<file path="src/rtl/noc_pkg.sv">
// Shared NoC link definitions used by the receive buffer, the send-side credit
// counter and the router top.
package noc_pkg;

  localparam int FLIT_W            = 16;
  localparam int DEFAULT_BUF_DEPTH = 4;

  typedef logic [FLIT_W-1:0] flit_t;

endpackage : noc_pkg

</file>
<file path="src/rtl/noc_input_buffer_if.sv">
// Link between an upstream sender (enable/data/credit) and the local switch stage (valid/ready).
// The master side is the environment; the slave side is the input buffer.
interface noc_input_buffer_if
  import noc_pkg::*;
#(
  parameter int WIDTH = FLIT_W
);

  logic             in_enable;
  logic [WIDTH-1:0] in_data;
  logic             in_credit;
  logic             out_valid;
  logic [WIDTH-1:0] out_data;
  logic             out_ready;

  modport master (
    output in_enable, in_data, out_ready,
    input  in_credit, out_valid, out_data
  );

  modport slave (
    input  in_enable, in_data, out_ready,
    output in_credit, out_valid, out_data
  );

endinterface : noc_input_buffer_if

</file>
<file path="src/rtl/noc_fifo_mem.sv">
// DEPTH x WIDTH register array: one synchronous write port, one asynchronous read port.
// Contents are not reset; the owner guarantees reads only of written slots.
module noc_fifo_mem #(
  parameter int DEPTH = 4,
  parameter int WIDTH = 16
) (
  input  logic                     clk,
  input  logic                     we,
  input  logic [$clog2(DEPTH)-1:0] waddr,
  input  logic [WIDTH-1:0]         wdata,
  input  logic [$clog2(DEPTH)-1:0] raddr,
  output logic [WIDTH-1:0]         rdata
);

  logic [WIDTH-1:0] mem_q [DEPTH];

  always_ff @(posedge clk) begin
    if (we) begin
      mem_q[waddr] <= wdata;
    end
  end

  assign rdata = mem_q[raddr];

endmodule : noc_fifo_mem

</file>
<file path="src/rtl/noc_input_buffer.sv">
// Receive-side router port buffer: captures upstream flits into a FIFO, presents them
// to the switch via valid/ready and returns one credit per dequeued flit.
module noc_input_buffer
  import noc_pkg::*;
#(
  parameter int DEPTH = DEFAULT_BUF_DEPTH,
  parameter int WIDTH = FLIT_W
) (
  input  logic                       clk,
  input  logic                       rst,
  noc_input_buffer_if.slave          link,
  output logic [$clog2(DEPTH+1)-1:0] count,
  output logic                       err_overflow
);

  localparam int                PTR_W    = $clog2(DEPTH);
  localparam int                CNT_W    = $clog2(DEPTH + 1);
  localparam logic [CNT_W-1:0]  FULL_CNT = CNT_W'(DEPTH);

  logic [PTR_W-1:0] wr_ptr_q, wr_ptr_d;
  logic [PTR_W-1:0] rd_ptr_q, rd_ptr_d;
  logic [CNT_W-1:0] count_q,  count_d;
  logic             credit_q, credit_d;
  logic             err_q,    err_d;

  logic             full;
  logic             out_valid;
  logic             pop;
  logic             push;
  logic [WIDTH-1:0] rd_data;

  assign out_valid = (count_q != '0);

  always_comb begin
    full     = (count_q == FULL_CNT);
    pop      = out_valid && link.out_ready;
    // A pop in the same cycle frees the head slot, so a full buffer can still accept.
    push     = link.in_enable && (!full || pop);

    wr_ptr_d = wr_ptr_q;
    rd_ptr_d = rd_ptr_q;
    count_d  = count_q;
    credit_d = pop;
    err_d    = err_q | (link.in_enable && !push);

    if (push) begin
      wr_ptr_d = wr_ptr_q + 1'b1;
    end
    if (pop) begin
      rd_ptr_d = rd_ptr_q + 1'b1;
    end

    unique case ({push, pop})
      2'b10:   count_d = count_q + 1'b1;
      2'b01:   count_d = count_q - 1'b1;
      default: count_d = count_q;
    endcase
  end

  always_ff @(posedge clk or negedge rst) begin
    if (!rst) begin
      wr_ptr_q <= '0;
      rd_ptr_q <= '0;
      count_q  <= '0;
      credit_q <= 1'b0;
      err_q    <= 1'b0;
    end else begin
      wr_ptr_q <= wr_ptr_d;
      rd_ptr_q <= rd_ptr_d;
      count_q  <= count_d;
      credit_q <= credit_d;
      err_q    <= err_d;
    end
  end

  noc_fifo_mem #(
    .DEPTH (DEPTH),
    .WIDTH (WIDTH)
  ) u_mem (
    .clk   (clk),
    .we    (push),
    .waddr (wr_ptr_q),
    .wdata (link.in_data),
    .raddr (rd_ptr_q),
    .rdata (rd_data)
  );

  // Masking keeps out_data at zero out of reset while storage is still unwritten.
  assign link.out_valid = out_valid;
  assign link.out_data  = out_valid ? rd_data : '0;
  assign link.in_credit = credit_q;
  assign count          = count_q;
  assign err_overflow   = err_q;

endmodule : noc_input_buffer

</file>
<file path="src/flat_wrapper.sv">
// flat-port wrapper written by rule: the top's interface ports become plain ports
module noc_input_buffer_flat import noc_pkg::*;
#(
  parameter int DEPTH = DEFAULT_BUF_DEPTH,
  parameter int WIDTH = FLIT_W
)
  (clk, rst, count, err_overflow, link_in_enable, link_in_data, link_out_ready, link_in_credit, link_out_valid, link_out_data);
  noc_input_buffer_if #(.WIDTH(WIDTH)) link_i ();
  input  logic clk;
  input  logic rst;
  output logic [$clog2(DEPTH+1)-1:0] count;
  output logic err_overflow;
  input wire logic [$bits(link_i.in_enable)-1:0] link_in_enable;
  input wire logic [$bits(link_i.in_data)-1:0] link_in_data;
  input wire logic [$bits(link_i.out_ready)-1:0] link_out_ready;
  output wire logic [$bits(link_i.in_credit)-1:0] link_in_credit;
  output wire logic [$bits(link_i.out_valid)-1:0] link_out_valid;
  output wire logic [$bits(link_i.out_data)-1:0] link_out_data;
  assign link_i.in_enable = link_in_enable;
  assign link_i.in_data = link_in_data;
  assign link_i.out_ready = link_out_ready;
  assign link_in_credit = link_i.in_credit;
  assign link_out_valid = link_i.out_valid;
  assign link_out_data = link_i.out_data;
  noc_input_buffer #(.DEPTH(DEPTH), .WIDTH(WIDTH)) u_core (.clk(clk), .rst(rst), .link(link_i), .count(count), .err_overflow(err_overflow));
endmodule
</file>
<file path="config.mk">
export PLATFORM = asap7
export DESIGN_NAME = noc_input_buffer_flat
export DESIGN_NICKNAME = d
export VERILOG_FILES = /design/src/rtl/noc_pkg.sv /design/src/rtl/noc_input_buffer_if.sv /design/src/rtl/noc_fifo_mem.sv /design/src/rtl/noc_input_buffer.sv /design/src/flat_wrapper.sv
export SDC_FILE = /design/constraint.sdc
export NUM_CORES = 1
export LEC_CHECK = 0
export ABC_AREA = 0
export BUFFER_PORTS_ARGS = -buffer_cell BUFx4_ASAP7_75t_R
export CELL_PAD_IN_SITES_DETAIL_PLACEMENT = 1
export CELL_PAD_IN_SITES_GLOBAL_PLACEMENT = 2
export CORE_ASPECT_RATIO = 1.25
export CORE_MARGIN = 1.2
export CORE_UTILIZATION = 35
export CORNER = WC
export CTS_BUF_LIST = BUFx4_ASAP7_75t_R
export DETAILED_ROUTE_END_ITERATION = 10
export PLACE_DENSITY = 0.72
export SLEW_MARGIN = 20
export SYNTH_ARGS = -nofsm -noshare
export SYNTH_HDL_FRONTEND = slang
export SYNTH_HIERARCHICAL = 1
export SYNTH_MINIMUM_KEEP_SIZE = 0
export SYNTH_SLANG_ARGS = --single-unit
</file>
<file path="constraint.sdc">
# times in ps, capacitances in fF
create_clock -name clk -period 679 [get_ports clk]
set_input_delay 101.85 -clock clk [delete_from_list [all_inputs] [get_ports clk]]
set_output_delay 101.85 -clock clk [all_outputs]
set_load 2 [all_outputs]
</file>
==> results of run 1 <==
==> through the flow <==
step / worst slack (ps) / cells / power [mW] / hold WS [ps]
floorplan: 241 / 434 / 0.493 / 73.6
global placement: 118 / 551 / 0.543 / 81.3
CTS: 7.04 / 567 / 0.604 / 2.65
detailed placement: 117 / 551 / 0.545 / 80.3
global route: 3.66 / 568 / 0.625 / 21.7
finish: 31.7 / 568 / 0.600 / 27.9
==> power by group <==
part	total (mW)	switching (mW)	internal (mW)
Combinational	0.322	0.150	0.172
Clock	0.0601	0.0377	0.0223
Sequential	0.218	0.0287	0.189
==> metal layers <==
layer  global-route usage (%)  wire, µm  share of wire [%]  vias up
M1                          -         -                  -     1480
M2                       15.0       511                 43     2048
M3                       14.3       598                 50      117
M4                       1.89        56                4.7       29
M5                       2.00        33                2.8        0
M6                          0         0                  0        0
M7                          0         0                  0        -
==> worst paths after layout <==
path	start	endpoint	slack [ps]	cells after the start
worst max-delay path	u_core/rd_ptr_q[1]	link_out_data[14]	32	7
worst min-delay path	rst	u_core/wr_ptr_q[1]	28	2
worst max register to register	u_core/count[1]	u_core/u_mem/mem_q[2][5]	178	7
worst min register to register	u_core/err_overflow	u_core/err_overflow	80	1
max in group asynchronous	rst	u_core/rd_ptr_q[1]	630	2
min in group clk	link_in_data[14]	u_core/u_mem/mem_q[3][14]	53	2
==> layout by cell type, fill, tap and decap left out, types with 19 or more instances in the layout <==
cell	instances
DFFHQNx1	64
OR3x1	21
OA211x2	19
OA21x2	49
AO21x1	39
INVx1	57
BUFx4	50
NAND2x1	34
==> registers in the layout, summed over array words and instances (netlist names) <==
signal and count:
u_core/wr_ptr_q 2, u_core/rd_ptr_q 2, u_core/u_mem/mem_q 64, u_core/count 3, u_core/link.in_credit 1, u_core/err_overflow 1
==> cells by family after synthesis <==
logic type                synth area share [%]
AOI/OAI and AO/OA                         22.8
xor gates and xnor gates                  1.30
buffers and inverters                     11.8
DFF                                       41.1
other                                   0.0815
and+or+nand+nor                           22.9
==> layout make-up <==
class	count	area share (%)
tie	9	0.656
timing repair buffer	50	8.19
clock buffer	9	1.53
clock inverter	7	0.923
multi-input combinational	256	42.1
sequential	73	36.8
tap	100	4.86
inverter	64	5.00
==> what timing repair did <==
action	CTS	global route
hold buffers	0	1
hold endpoints to repair	0	9
endpoints found under the setup margin	0	16
gates resized for setup	0	3
==> impl_metrics.json, run 1 <==
{
  "fin_setup_tns_ps": 0,
  "synth_common_cells": "DFFHQNx1 (64), INVx1 (60), OA21x2 (49), AO21x1 (39), NAND2x1 (34)",
  "rows": 50,
  "final_nets": 483,
  "clock_path_buffers": 2,
  "cts_made_buffers": 9,
  "worstMarginPinSlew_ps": 227,
  "finClkSkew_ps": 6.01,
  "outcome": "completed",
  "synthArstFlopShare_pct": 12.3,
  "netlist.area_leader.share_pct": 34.8,
  "die-width_um": 13.5,
  "hold_viol_final": 0,
  "n_fill_cell": 956,
  "root_buffer": "BUFx4",
  "netlist_area_um2": 53.7,
  "start_kind": "flop",
  "placed_cell_area_um2": 58.4,
  "max_cap_violations": 0,
  "arrival_ps": 545,
  "routed_wl_mm": 1.20,
  "coreArea_um2": 149,
  "synthCells": 426,
  "p_per_area_mw_per_mm2": 9990,
  "synth_most_common_cell": "DFFHQNx1",
  "slew_violations": 0,
  "initial_utilization_pct": 36.1,
  "grt_pass1_wl_mm": 1.88,
  "crit_buf_inv": 3,
  "grtUsageTotal_pct": 6.85,
  "max_freq_ghz": 1.54,
  "period_needed_ps": 647,
  "die_y_um": 16.2,
  "grt_pass1_vias": 3720,
  "critPathKind": "flop to primary output",
  "syn_area_per_cell_um2": 0.126,
  "critical_path_required_ps": 577,
  "seq_area_um2": 22.1,
  "multiInputGateArea_um2": 25.3,
  "vdd_drop_max_mv": 3.02,
  "rsz0062_at_grt": "no",
  "synth-seq-cells": 73,
  "hp-class": "primary input to async pin",
  "yosys_warnings": 34,
  "p_leak_nw": 657,
  "globalplace.congestion": 0.524,
  "num_vias": 3674,
  "crit_chain": "INVx5 > BUFx6f > NAND2x1 > OA211x2 > AO21x1 > AND2x2 > BUFx4",
  "area_growth_pct": 11.8,
  "cts_setup_buffers": 0,
  "path_max_fanout": 29,
  "die_area_um2": 219,
  "drtAntennaViolNets": 0,
  "dp.final_hpwl_um": 818,
  "port_buffers": 41,
  "cp_top_family": "buffers and inverters",
  "htreeDepth": 3,
  "synth.area.top_cells": "DFFHQNx1 (35%), OA21x2 (9.3%), AO21x1 (6.4%), DFFASRHQNx1 (6.4%), NAND2x1 (5.5%)",
  "synth_area_leader_cell": "DFFHQNx1",
  "synth_top_flop_cell": "DFFHQNx1",
  "viasPerCell": 6.47,
  "wl_per_cell_um": 2.11,
  "grt_max_degree": 36,
  "seq_area_frac_synth_pct": 41.1,
  "setup_viol": 0,
  "drt-pass1-iter-count": 2,
  "layout-drive-gt1-share_pct": 37.2,
  "cts.sinks": 73,
  "cp_slowest_cell": "DFFASRHQNx1",
  "end_kind": "primary output",
  "fin_area_um2": 60.0,
  "fin_crit_sh_pct": 95.3,
  "drtIter0Drc": 84,
  "final_util_pct": 40.4,
  "clkTransAtPathRegs_ps": 38,
  "slew_headroom_pct": 29.1,
  "clk_latency_ps": 92,
  "cpPeakStageDelay_ps": 125,
  "grt_overflow": 0,
  "synth_cell_types": 33,
  "pin_count": 42,
  "antenna_cells": 0,
  "cts_tree": "done",
  "drc": 0
}
(Power assumes the default switching activity.)
==> run 2, diff against run 1 <==
Settings changed: CORE_MARGIN 1.2 to default, PLACE_DENSITY 0.72 to 0.75.
Clock period 679 ps to 593 ps, I/O delays scaled along.
==> run 2 against run 1 <==
Clock power is 8.5% higher. First-iteration DRC count is 18% lower. Non-clock buffer count is 2 higher. Setup slack worse by 2.9 ps. Design area is 0.17% higher. Global-route usage is 0.38 points higher. Power is 14% higher. Combinational power is 14% higher. Register-to-register slack worse by 110 ps. Critical path type unchanged. Critical endpoint unchanged. Highest routed layer unchanged.
==> impl_metrics.json, run 2 (synthesis gave the netlist of run 1 again) <==
{
  "htreeDepth": 3,
  "final_util_pct": 40.4,
  "num_vias": 3692,
  "largest_register": "u_core/u_mem/mem_q",
  "hold_viol_final": 0,
  "setup_viol": 0,
  "finClkSkew_ps": 6.68,
  "root_buffer": "BUFx4",
  "grt_max_degree": 41,
  "drtAntennaViolNets": 0,
  "viasPerCell": 6.48,
  "critical_path_required_ps": 504,
  "p_int_mw": 0.441,
  "drt-pass1-iter-count": 4,
  "largest_reg_flops": 64,
  "drtIter0Drc": 69,
  "p_per_area_mw_per_mm2": 11400,
  "cpPeakStageDelay_ps": 110,
  "dp.final_hpwl_um": 791,
  "swShare_pct": 35.4,
  "vdd_drop_max_mv": 4.14,
  "max_cap_violations": 0,
  "final_nets": 485,
  "hp-class": "primary input to async pin",
  "clkTransAtPathRegs_ps": 35,
  "drc": 0,
  "slew_violations": 0,
  "final_cells": 570,
  "p_sw_mw": 0.242,
  "max_freq_ghz": 1.77,
  "critPathKind": "flop to primary output",
  "end_kind": "primary output",
  "rsz0062_at_grt": "no",
  "path_max_fanout": 40,
  "dr_wl_m4_um": 52,
  "crit_chain": "INVx3 > BUFx6f > NAND2x1 > OA211x2 > AO21x1 > AND2x2 > BUFx4",
  "start_kind": "flop",
  "routed_wl_mm": 1.18,
  "port_buffers": 41,
  "cts_tree": "done",
  "pin_count": 42,
  "clock_path_buffers": 2,
  "layout-drive-gt1-share_pct": 37.7,
  "holdWs_ps": 15.8,
  "cp_slowest_cell": "DFFASRHQNx1",
  "area_growth_pct": 12.0,
  "grt_overflow": 0,
  "clk_latency_ps": 92,
  "cts.sinks": 73,
  "clock_power_share_pct": 9.6,
  "wl_m2_um": 503,
  "final_cell_mix": "DFFHQNx1 (64), INVx1 (57), BUFx4 (51)",
  "worstMarginPinSlew_ps": 148,
  "rows": 50,
  "fin_setup_tns_ps": 0,
  "period_needed_ps": 564,
  "cts_made_buffers": 9,
  "wl_per_cell_um": 2.08,
  "die_y_um": 15.8,
  "grt_pass1_vias": 3663,
  "coreArea_um2": 149,
  "power_frac_seq_pct": 36.5,
  "p_leak_nw": 658,
  "antenna_cells": 0,
  "globalplace.congestion": 0.509,
  "arrival_ps": 475,
  "grtUsageTotal_pct": 7.23,
  "slew_headroom_pct": 53.8,
  "power_frac_comb_pct": 53.9,
  "final_common_cell": "DFFHQNx1",
  "outcome": "completed",
  "dp_cells": 552,
  "die_area_um2": 207,
  "die-width_um": 13.1,
  "dr_wl_m3_um": 599,
  "grt_pass1_wl_mm": 1.85,
  "p_total_mw": 0.683,
  "n_fill_cell": 956,
  "initial_utilization_pct": 36.1,
  "fin_crit_sh_pct": 95.1
}
-- run 2: cell count changes in the layout (fill, tap and decap cells not counted), sizes merged --
cell and delta:
BUF +3, INV -1
-- run 2: layout make-up --
class	instances	area, µm²	area share [%]
Tie cell	9	0.394	0.655
Inverter	64	2.99	4.97
Timing Repair Buffer	52	5.12	8.51
Sequential cell	73	22.1	36.7
Multi-Input combinational cell	256	25.3	42.0
Clock inverter	6	0.350	0.582
Clock buffer	10	1.02	1.70
Tap cell	100	2.92	4.85
-- run 2: power by group through the flow --
| stage | clock network, mW | logic (mW) | registers, mW |
|---|---|---|---|
| final | 0.0652 | 0.368 | 0.250 |
| after global routing | 0.0706 | 0.388 | 0.253 |
| after CTS | 0.0670 | 0.371 | 0.250 |
| after detailed placement | 0 | 0.369 | 0.255 |
| after global placement | 0 | 0.369 | 0.254 |
| after floorplan | 0 | 0.315 | 0.249 |
-- run 2: worst paths after layout --
path | startpoint | endpoint | slack [ps] | cells past startpoint
max reg2reg | u_core/count[1] | u_core/u_mem/mem_q[2][7] | 72 | 7
min | rst | u_core/link.in_credit | 16 | 2
max in group asynchronous | rst | u_core/wr_ptr_q[1] | 557 | 2
max | u_core/rd_ptr_q[1] | link_out_data[14] | 29 | 7
min reg2reg | u_core/err_overflow | u_core/err_overflow | 82 | 1
min in group clk | link_in_data[0] | u_core/u_mem/mem_q[3][0] | 42 | 2
-- run 2: through the flow --
step                area (µm²)  setup WS [ps]
floorplan                 54.0            155
global placement          58.6           55.5
detailed placement        58.6           53.8
CTS                       60.0           5.56
global route              60.1           7.66
finish                    60.1           28.9
-- run 2: per-layer routing --
metal	up-vias	track usage, %	part of all wire, %
M1	1484	-	-
M2	2081	16.1	43
M3	104	15.1	51
M4	23	1.85	4.4
M5	0	1.95	2.4
M6	0	0	0
M7	-	0	0
-- run 2: worst max-delay path: cells and delay by family (launching register included) --
family                 cells  cell delay [ps]
AO/OA/AOI/OAI              2               92
buffers and inverters      3              121
AND/OR/NAND/NOR            2               53
flip-flops                 1              110
-- run 2: what timing repair did --
item                                    in CTS  in global routing
endpoints found under the setup margin      16                 16
resized for setup                            2                  1
setup buffers                                0                  1
hold buffers                                 1                  0
endpoints found under the hold margin        9                  0
==> run 3, diff against run 2 <==
Settings changed: ABC_CLOCK_PERIOD_IN_PS from default to 593, CORE_ASPECT_RATIO 1.25 to default.
==> run 3 against run 2 <==
Fmax fell by 1.5%. Register-to-register slack improved by 8 ps. Cell count fell by 1.8%. Largest power group unchanged.
==> impl_metrics.json, run 3 (synthesis gave the netlist of run 1 again) <==
{
  "drt-pass1-iter-count": 3,
  "setup_slack_ps": 20.2,
  "grtUsageTotal_pct": 7.30,
  "start_kind": "flop",
  "clock_path_buffers": 2,
  "root_buffer": "BUFx4",
  "coreArea_um2": 150,
  "cts.sinks": 73,
  "holdWs_ps": 16.4,
  "worstMarginPinSlew_ps": 203,
  "period_needed_ps": 573,
  "max_cap_violations": 0,
  "die-width_um": 14.4,
  "die_area_um2": 207,
  "clk_latency_ps": 92,
  "finClkSkew_ps": 5.38,
  "rows": 45,
  "hold_viol_final": 0,
  "p_per_area_mw_per_mm2": 11500,
  "outcome": "completed",
  "critPathKind": "flop to primary output",
  "final_cell_mix": "DFFHQNx1 (64), INVx1 (56), BUFx4 (51)",
  "die_y_um": 14.4,
  "grt_overflow": 0,
  "clkTransAtPathRegs_ps": 35,
  "hp-class": "primary input to async pin",
  "dp.final_hpwl_um": 812,
  "pre_cts_ws_ps": 53.0,
  "largest_register": "u_core/u_mem/mem_q",
  "wl_per_cell_um": 2.13,
  "max_freq_ghz": 1.75,
  "arrival_ps": 484,
  "n_fill_cell": 934,
  "area_growth_pct": 11.5,
  "htreeDepth": 3,
  "pin_count": 42,
  "final_cells": 560,
  "grt_max_degree": 33,
  "placed_cell_area_um2": 58.3,
  "path_max_fanout": 32,
  "drtIter0Drc": 73,
  "grt_pass1_vias": 3667,
  "num_vias": 3736,
  "setup_viol": 0,
  "routed_wl_mm": 1.19,
  "vdd_drop_max_mv": 2.01,
  "layout-drive-gt1-share_pct": 37.7,
  "drc": 0,
  "largest_reg_flops": 64,
  "end_kind": "primary output",
  "final_nets": 485,
  "globalplace.congestion": 0.521,
  "cts_made_buffers": 9,
  "p_total_mw": 0.688,
  "final_common_cell": "DFFHQNx1",
  "initial_utilization_pct": 35.9,
  "grt_pass1_wl_mm": 1.90,
  "viasPerCell": 6.67,
  "critical_path_required_ps": 504,
  "dp_cells": 542,
  "fin_crit_sh_pct": 96.6,
  "cts_tree": "done",
  "antenna_cells": 0,
  "p_leak_nw": 659,
  "port_buffers": 41,
  "slew_headroom_pct": 36.7,
  "drtAntennaViolNets": 0,
  "fin_area_um2": 59.9,
  "slew_violations": 0
}
[run 3: cell types whose count changed in the layout (fill, tap and decap cells not counted)]
cell | before | now
BUFx6f | 1 | 0
INVx2 | 9 | 8
BUFx2 | 8 | 6
INVx3 | 3 | 4
OR3x1 | 20 | 21
OR3x2 | 2 | 1
INVx4 | 0 | 1
BUFx3 | 1 | 3
INVx1 | 57 | 56
BUFx5 | 1 | 2
[run 3: cell type report]
class	instances	area, µm²	area share [%]
clock buffers	10	1.02	1.70
clock inverters	6	0.408	0.682
repair buffers	52	5.12	8.55
well taps	90	2.62	4.38
multi-input cells	256	25.3	42.2
inverters	64	2.99	4.99
tie cells	9	0.394	0.657
flip-flops and latches	73	22.1	36.9
[run 3: routing by layer]
metal  track usage (%)  wire, µm  vias up
M7                   0         0        -
M6                   0         0        0
M5                2.72        42        0
M4                1.93        60       51
M3                14.6       589      150
M2                16.4       498     2053
M1                   -         -     1482
[run 3: power breakdown]
part           internal [mW]  switching, mW
sequential             0.217         0.0322
combinational          0.198          0.172
clock                 0.0265         0.0416
[run 3: what timing repair did]
item,in CTS,in global routing
hold buffers,1,0
resized for setup,2,0
setup endpoints to repair,16,16
setup buffers,0,1
endpoints found under the hold margin,9,0
[run 3: final timing paths]
| kind | from | to | slack, ps | cells past startpoint |
|---|---|---|---|---|
| min in group clk | link_in_data[7] | u_core/u_mem/mem_q[3][7] | 40 | 2 |
| worst min-delay path | rst | u_core/link.in_credit | 16 | 2 |
| worst max-delay path | u_core/rd_ptr_q[1] | link_out_data[6] | 20 | 7 |
| worst max register to register | u_core/count[1] | u_core/u_mem/mem_q[2][8] | 80 | 7 |
| worst min register to register | u_core/err_overflow | u_core/err_overflow | 83 | 1 |
| max in group asynchronous | rst | u_core/wr_ptr_q[1] | 555 | 2 |
[run 3: critical path, cell delays in order, from the launching register on]
cell and delay [ps]:
DFFASRHQNx1 109, INVx3 18, BUFx5 65, NAND2x1 22, OA211x2 57, AO21x1 36
AND2x2 32, BUFx4 43
[run 3: metrics by stage]
step,TNS [ps],util [%]
floorplan,0,-
global route,-0.126,40.0
global placement,0,39.0
finish,0,40.0
detailed placement,0,39.0
CTS,0,40.0
